`src/rtl/retire_trace_pkg.sv`:
```
// Shared types and constants for the retirement trace monitor.
package retire_trace_pkg;

  localparam int unsigned TRC_XLEN = 32;
  localparam int unsigned INSTR_W  = 32;
  localparam int unsigned TYPE_W   = 6;
  localparam int unsigned REG_W    = 5;
  localparam int unsigned CNT_W    = 32;
  localparam int unsigned ERR_W    = 3;

  localparam int unsigned ERR_OVF  = 0;
  localparam int unsigned ERR_RNV  = 1;
  localparam int unsigned ERR_TYPE = 2;

  typedef enum logic [TYPE_W-1:0] {
    ITYPE_R = 6'b000001,
    ITYPE_I = 6'b000010,
    ITYPE_S = 6'b000100,
    ITYPE_B = 6'b001000,
    ITYPE_U = 6'b010000,
    ITYPE_J = 6'b100000
  } instr_type_e;

  typedef struct packed {
    logic [TRC_XLEN-1:0] pc;
    logic [INSTR_W-1:0]  instr;
    logic [TYPE_W-1:0]   itype;
    logic [REG_W-1:0]    rd;
    logic [REG_W-1:0]    rs1;
    logic [REG_W-1:0]    rs2;
    logic [TRC_XLEN-1:0] rd_val;
    logic [TRC_XLEN-1:0] rs1_val;
    logic [TRC_XLEN-1:0] rs2_val;
  } trace_rec_t;

  localparam int unsigned REC_W = $bits(trace_rec_t);

  typedef struct packed {
    logic                valid;
    logic [TRC_XLEN-1:0] pc;
    logic [INSTR_W-1:0]  instr;
    logic [TYPE_W-1:0]   itype;
    logic [REG_W-1:0]    rd;
    logic [REG_W-1:0]    rs1;
    logic [REG_W-1:0]    rs2;
  } shadow_stage_t;

  function automatic logic is_onehot(input logic [TYPE_W-1:0] t);
    return (t != '0) && ((t & (t - TYPE_W'(1))) == '0);
  endfunction

endpackage

```
`src/rtl/retire_trace_unit_fifo.sv`:
```
// Synchronous flop-based FIFO; accepts a push while full if a pop happens the same cycle.
module trace_fifo #(
  parameter int unsigned WIDTH = 8,
  parameter int unsigned DEPTH = 16
) (
  input  logic             clk,
  input  logic             reset_n,
  input  logic             push_i,
  input  logic [WIDTH-1:0] data_i,
  input  logic             pop_i,
  output logic [WIDTH-1:0] data_o,
  output logic             full_o,
  output logic             empty_o
);

  localparam int unsigned AW = $clog2(DEPTH);

  logic [AW:0]      wr_q, wr_d, rd_q, rd_d;
  logic [WIDTH-1:0] mem_q [DEPTH];
  logic             do_push, do_pop;

  // Extra pointer MSB distinguishes full from empty when the index bits match.
  assign full_o  = (wr_q[AW] != rd_q[AW]) && (wr_q[AW-1:0] == rd_q[AW-1:0]);
  assign empty_o = (wr_q == rd_q);
  assign do_pop  = pop_i && !empty_o;
  assign do_push = push_i && (!full_o || do_pop);
  assign data_o  = mem_q[rd_q[AW-1:0]];

  always_comb begin
    wr_d = wr_q;
    rd_d = rd_q;
    if (do_push) wr_d = wr_q + (AW+1)'(1);
    if (do_pop)  rd_d = rd_q + (AW+1)'(1);
  end

  always_ff @(posedge clk or negedge reset_n) begin
    if (!reset_n) begin
      wr_q <= '0;
      rd_q <= '0;
    end else begin
      wr_q <= wr_d;
      rd_q <= rd_d;
    end
  end

  always_ff @(posedge clk) begin
    if (do_push) mem_q[wr_q[AW-1:0]] <= data_i;
  end

endmodule

```
`src/rtl/retire_trace_unit.sv`:
```
// Commit-trace monitor: shadows in-flight instructions, records each retirement into a trace FIFO.
module retire_trace_unit
  import retire_trace_pkg::*;
#(
  parameter int unsigned XLEN        = TRC_XLEN,
  parameter int unsigned N_STAGES    = 4,
  parameter int unsigned FLUSH_DEPTH = 2,
  parameter int unsigned FIFO_DEPTH  = 16,
  parameter int unsigned MAX_INSTR   = 200
) (
  input  logic               clk,
  input  logic               reset_n,
  input  logic [XLEN-1:0]    fetch_pc_i,
  input  logic [INSTR_W-1:0] fetch_ins_i,
  input  logic               stall_i,
  input  logic               flush_i,
  input  logic [TYPE_W-1:0]  iss_type_i,
  input  logic [REG_W-1:0]   iss_rd_i,
  input  logic [REG_W-1:0]   iss_rs1_i,
  input  logic [REG_W-1:0]   iss_rs2_i,
  input  logic               retire_i,
  input  logic [XLEN-1:0]    rd_val_i,
  input  logic [XLEN-1:0]    rs1_val_i,
  input  logic [XLEN-1:0]    rs2_val_i,
  output logic               trc_valid_o,
  input  logic               trc_ready_i,
  output trace_rec_t         trc_rec_o,
  output logic [CNT_W-1:0]   count_o,
  output logic               done_o,
  output logic [ERR_W-1:0]   err_o
);

  localparam int unsigned WB = N_STAGES - 1;

  shadow_stage_t    stg_q [N_STAGES];
  shadow_stage_t    stg_d [N_STAGES];
  trace_rec_t       rec_c;
  logic             fifo_full, fifo_empty;
  logic             pop_c, accept_c, push_try_c, push_ok_c;
  logic [CNT_W-1:0] cnt_q, cnt_d;
  logic             done_q, done_d;
  logic [ERR_W-1:0] err_q, err_d;

  // Shadow pipeline: stage 0 captures fetch, stage 1 adds ISS decode, older stages shift.
  always_comb begin
    stg_d = stg_q;
    if (!stall_i) begin
      stg_d[0].valid = 1'b1;
      stg_d[0].pc    = TRC_XLEN'(fetch_pc_i);
      stg_d[0].instr = fetch_ins_i;
      stg_d[1]       = stg_q[0];
      stg_d[1].itype = iss_type_i;
      stg_d[1].rd    = iss_rd_i;
      stg_d[1].rs1   = iss_rs1_i;
      stg_d[1].rs2   = iss_rs2_i;
      for (int unsigned k = 2; k < N_STAGES; k++) stg_d[k] = stg_q[k-1];
    end
    // Flushed instructions must not reappear in the first older stage either.
    if (flush_i) begin
      for (int unsigned k = 0; k < FLUSH_DEPTH; k++) stg_d[k].valid = 1'b0;
      if (!stall_i) stg_d[FLUSH_DEPTH].valid = 1'b0;
    end
  end

  always_comb begin
    rec_c.pc      = stg_q[WB].pc;
    rec_c.instr   = stg_q[WB].instr;
    rec_c.itype   = stg_q[WB].itype;
    rec_c.rd      = stg_q[WB].rd;
    rec_c.rs1     = stg_q[WB].rs1;
    rec_c.rs2     = stg_q[WB].rs2;
    rec_c.rd_val  = TRC_XLEN'(rd_val_i);
    rec_c.rs1_val = TRC_XLEN'(rs1_val_i);
    rec_c.rs2_val = TRC_XLEN'(rs2_val_i);
  end

  // Retirement accounting: push acceptance, saturating count, sticky done/error flags.
  always_comb begin
    pop_c      = !fifo_empty && trc_ready_i;
    accept_c   = retire_i && !done_q;
    push_try_c = accept_c && stg_q[WB].valid;
    push_ok_c  = push_try_c && (!fifo_full || pop_c);
    cnt_d      = cnt_q;
    done_d     = done_q;
    err_d      = err_q;
    if (push_ok_c && (cnt_q != '1)) cnt_d = cnt_q + CNT_W'(1);
    if (push_ok_c && (MAX_INSTR != 0) && (cnt_d == CNT_W'(MAX_INSTR))) done_d = 1'b1;
    if (push_try_c && !push_ok_c) err_d[ERR_OVF] = 1'b1;
    if (accept_c && !stg_q[WB].valid) err_d[ERR_RNV] = 1'b1;
    if (push_try_c && !is_onehot(stg_q[WB].itype)) err_d[ERR_TYPE] = 1'b1;
  end

  always_ff @(posedge clk or negedge reset_n) begin
    if (!reset_n) begin
      for (int unsigned k = 0; k < N_STAGES; k++) stg_q[k] <= '0;
      cnt_q  <= '0;
      done_q <= 1'b0;
      err_q  <= '0;
    end else begin
      stg_q  <= stg_d;
      cnt_q  <= cnt_d;
      done_q <= done_d;
      err_q  <= err_d;
    end
  end

  trace_fifo #(
    .WIDTH (REC_W),
    .DEPTH (FIFO_DEPTH)
  ) u_fifo (
    .clk     (clk),
    .reset_n (reset_n),
    .push_i  (push_ok_c),
    .data_i  (rec_c),
    .pop_i   (pop_c),
    .data_o  (trc_rec_o),
    .full_o  (fifo_full),
    .empty_o (fifo_empty)
  );

  assign trc_valid_o = !fifo_empty;
  assign count_o     = cnt_q;
  assign done_o      = done_q;
  assign err_o       = err_q;

endmodule

```
`config.mk`:
```
export PLATFORM = asap7
export DESIGN_NAME = retire_trace_unit
export DESIGN_NICKNAME = d
export VERILOG_FILES = /design/src/rtl/retire_trace_pkg.sv /design/src/rtl/retire_trace_unit_fifo.sv /design/src/rtl/retire_trace_unit.sv
export SDC_FILE = /design/constraint.sdc
export NUM_CORES = 2
export LEC_CHECK = 0
export ABC_AREA = 1
export BUFFER_PORTS_ARGS = -buffer_cell BUFx2_ASAP7_75t_R
export CORE_UTILIZATION = 61
export CORNER = WC
export CTS_CLUSTER_DIAMETER = 50
export DETAILED_ROUTE_END_ITERATION = 8
export GPL_TIMING_DRIVEN = 1
export PLACE_DENSITY = 0.8
export SLEW_MARGIN = 20
export SYNTH_ARGS = -nofsm -noshare
export SYNTH_HDL_FRONTEND = slang
export SYNTH_SLANG_ARGS = --single-unit
```
`constraint.sdc`:
```
# times in ps, capacitances in fF
create_clock -name clk -period 1760 [get_ports clk]
set_input_delay 88 -clock clk [delete_from_list [all_inputs] [get_ports clk]]
set_output_delay 88 -clock clk [all_outputs]
set_load 5 [all_outputs]
```
==> qor.txt <==
Nets = 16040
max incr delay on CP = 165 ps
initial drt markers = 3801
Clock Root Buffer = BUFx16f
Hold Buf Count CTS = 604
CP max FO = 53
Cell variety after synth = 34
worst hold path class = in2reg
post-CTS setup buffer count = 0
first-pass GRT wire length = 76470 µm
CP bufs+invs = 5
placed cell area = 0.002101 mm²
register bit count reported by yosys = 3265
Final Cell Area = 0.002253 mm²
num rows = 217
CTS tree = done
CP cell instances = INVx4 > NOR2x1 > BUFx3 > BUFx5 > BUFx2 > NAND2x1 > OA211x2 > AO21x1 > AO21x1 > OAI21x1 > BUFx2
WL per Instance = 3.098 µm
Die X = 60.92 µm
Max clock buf depth = 4
Final ANT Viol Nets = 0
f_max = 774.3 MHz
Seq/Total Area, Yosys = 46.49%
clock sink total = 3265
Syn Area/Cell = 0.1362 µm²
ant diodes = 0
final period utilization = 73.38%
core area = 0.003449 mm²
Slew HR = 8.005%
cell family with most CP delay = buffers and inverters
Worst path depth = 11
Yosys Warn Count = 1
Synth Instances = 15540
dpl cells = 15700
worst hold path depth = 5
required time worst endpoint = 1672 ps
number of setup violations in the final report = 0
Die Span Y = 60.92 µm
worst skew pair latency = 176 ps
clk slew on worst S/H paths = 23 ps
Top-Level Pins = 405
Starting Density = 61.40%
vias in the first global route = 130400
CTS H-Tree Depth = 4
M4 usage = 3.513%
TritonCTS Buffers = 179
Worst Skew = 19.67 ps
total wire length = 51600 µm
routability cong. = 0.5694
Design Power = 0.005530 W
via count = 149600
post-DP HPWL = 27950 µm
WS Path Type = reg2out
critical path startpoint category = flop
share of cells above drive strength 1 = 29.34%
M3 usage = 32.90%
fin. max-slew vios = 0
die area = 0.003711 mm²
All-Layer GR Usage = 16.13%
outcome = complete, no violations
Leakage = 28440 nW
Final Non-Filler Cells = 16660
Max Cap Viol = 0
Area Overhead vs Synth = 6.386%
Setup TNS = 0 ps
# DRC = 0
number of vias per cell = 8.985
slowest stage cell, crit path = DFFASRHQNx1
PortBufs = 404
Reg2Reg Depth = 12
CP endpoint kind = primary output
WP data arrival = 1204 ps
largest net degree at the start of global routing = 97
total grt overflow = 0
RSZ-0062 raised after global routing = no
Final Hold Fails = 0
synthesized cell area = 0.002117 mm²
first-pass detailed-route iteration total = 5
gr busiest metal = M2
GRT M2 Usage = 40.33%
Peak VDD IR = 1.844 mV
PwrDens = 2455 mW/mm²
Worst Tran Pin Value = 294.4 ps
Final min period = 1292 ps
## cell type report
type | count | area [µm²]
tie | 369 | 16.14
multi-input combinational | 10260 | 997.6
clock inverter | 44 | 6.036
clock buffer | 284 | 94.10
inverter | 402 | 18.09
tap | 653 | 19.04
sequential | 3265 | 984.4
fill | 17000 | 1196
timing repair buffer | 1378 | 117.2
## cell usage after synthesis (all sizes together)
master	count	share of area, %
NOR3	4	0.030
DFFHQN	2896	40
XOR2	28	0.21
INV	402	0.84
TIEHI	1	0.0021
AND3	54	0.22
DFFASRHQN	369	6.6
NAND3	6	0.045
OA211	463	2.6
AOI22	1	0.0069
AO32	56	0.31
NAND2	1949	8.1
OR3	164	0.68
AND2	189	0.78
BUF	1613	5.6
AO22	2	0.012
AND4	2	0.0096
AOI221	9	0.087
AO221	87	0.60
OA21	2259	11
XNOR2	5	0.038
NOR2	485	2.0
OAI21	1177	6.5
AOI21	219	1.2
AO21	3102	13
## power by group
group / switching (W) / internal, W / total, W
Sequential: 0.0000171 / 0.00172 / 0.00174
Clock: 0.000618 / 0.000944 / 0.00156
Combinational: 0.00120 / 0.00101 / 0.00222
Total: 0.00184 / 0.00367 / 0.00553
## per-layer routing
metal | up-vias | part of all wire [%] | routed length [µm]
M7 | - | 0.0039 | 2
M6 | 2 | 0.019 | 10
M5 | 18 | 2.0 | 1036
M4 | 872 | 15 | 7826
M3 | 11900 | 48 | 24800
M2 | 83470 | 35 | 17930
M1 | 53390 | - | -
## final timing paths
check	startpoint	end	slack, ps
min in group asynchronous	reset_n	stg_q[327]	36
worst max register to register	u_fifo.rd_q[0]	u_fifo.mem_q[13][116]	624
worst min-delay path	rs2_val_i[1]	u_fifo.mem_q[11][1]	26
worst min register to register	stg_q[199]	stg_q[113]	70
max in group asynchronous	reset_n	count_o[18]	1344
worst max-delay path	u_fifo.rd_q[0]	trc_rec_o[152]	468
## registers in the layout, indices dropped and copies added, names as in the netlist
register,flops
rec_c,85
u_fifo.rd_q,5
u_fifo.mem_q,2896
stg_q,238
done_o,1
err_o,3
count_o,32
u_fifo.wr_q,5
## layout by cell type (no fill, tap or decap), types with 28 or more instances in the layout
master	n
AO21x1	3102
DFFHQNx1	2896
OA21x2	2259
NAND2x1	1928
OAI21x1	1177
BUFx2	1151
NOR2x1	477
OA211x2	463
INVx1	386
DFFASRHQNx1	369
TIEHIx1	369
AOI21x1	219
AND2x2	188
BUFx24	174
OR3x1	164
BUFx5	124
AO221x1	87
BUFx3	62
AO32x1	56
AND3x1	54
BUFx16f	41
BUFx10	39
BUFx6f	35
XOR2x2	28
## cells by family (layout without fill, tap and decap cells)
kind of cell              after synthesis  in the layout  synth area share [%]
and+or+nand+nor                      2853           2853                 11.86
DFF                                  3265           3265                 46.49
AOI/OAI and AO/OA                    7375           7375                 34.96
other                                   1            369              0.002066
xor gates and xnor gates               33             33                0.2500
buffers and inverters                2015           2108                 6.433
## metrics by stage
stage	setup WS [ps]	hold slack, ps	util [%]
CTS	462.9	0.1834	65.09
global placement	658.0	76.90	60.84
floorplan	1153	59.75	-
detailed placement	660.8	78.23	60.91
global route	438.8	14.06	65.32
finish	468.5	26.27	65.32
## worst register-to-register path: cells and delay by family, from the launching register on
family | cells | stage delay, ps
AOI/OAI and AO/OA | 2 | 55
xor gates and xnor gates | 1 | 83
buffers and inverters | 4 | 447
DFF | 1 | 165
and+or+nand+nor | 5 | 358
Power figures use the tool's default switching activity.
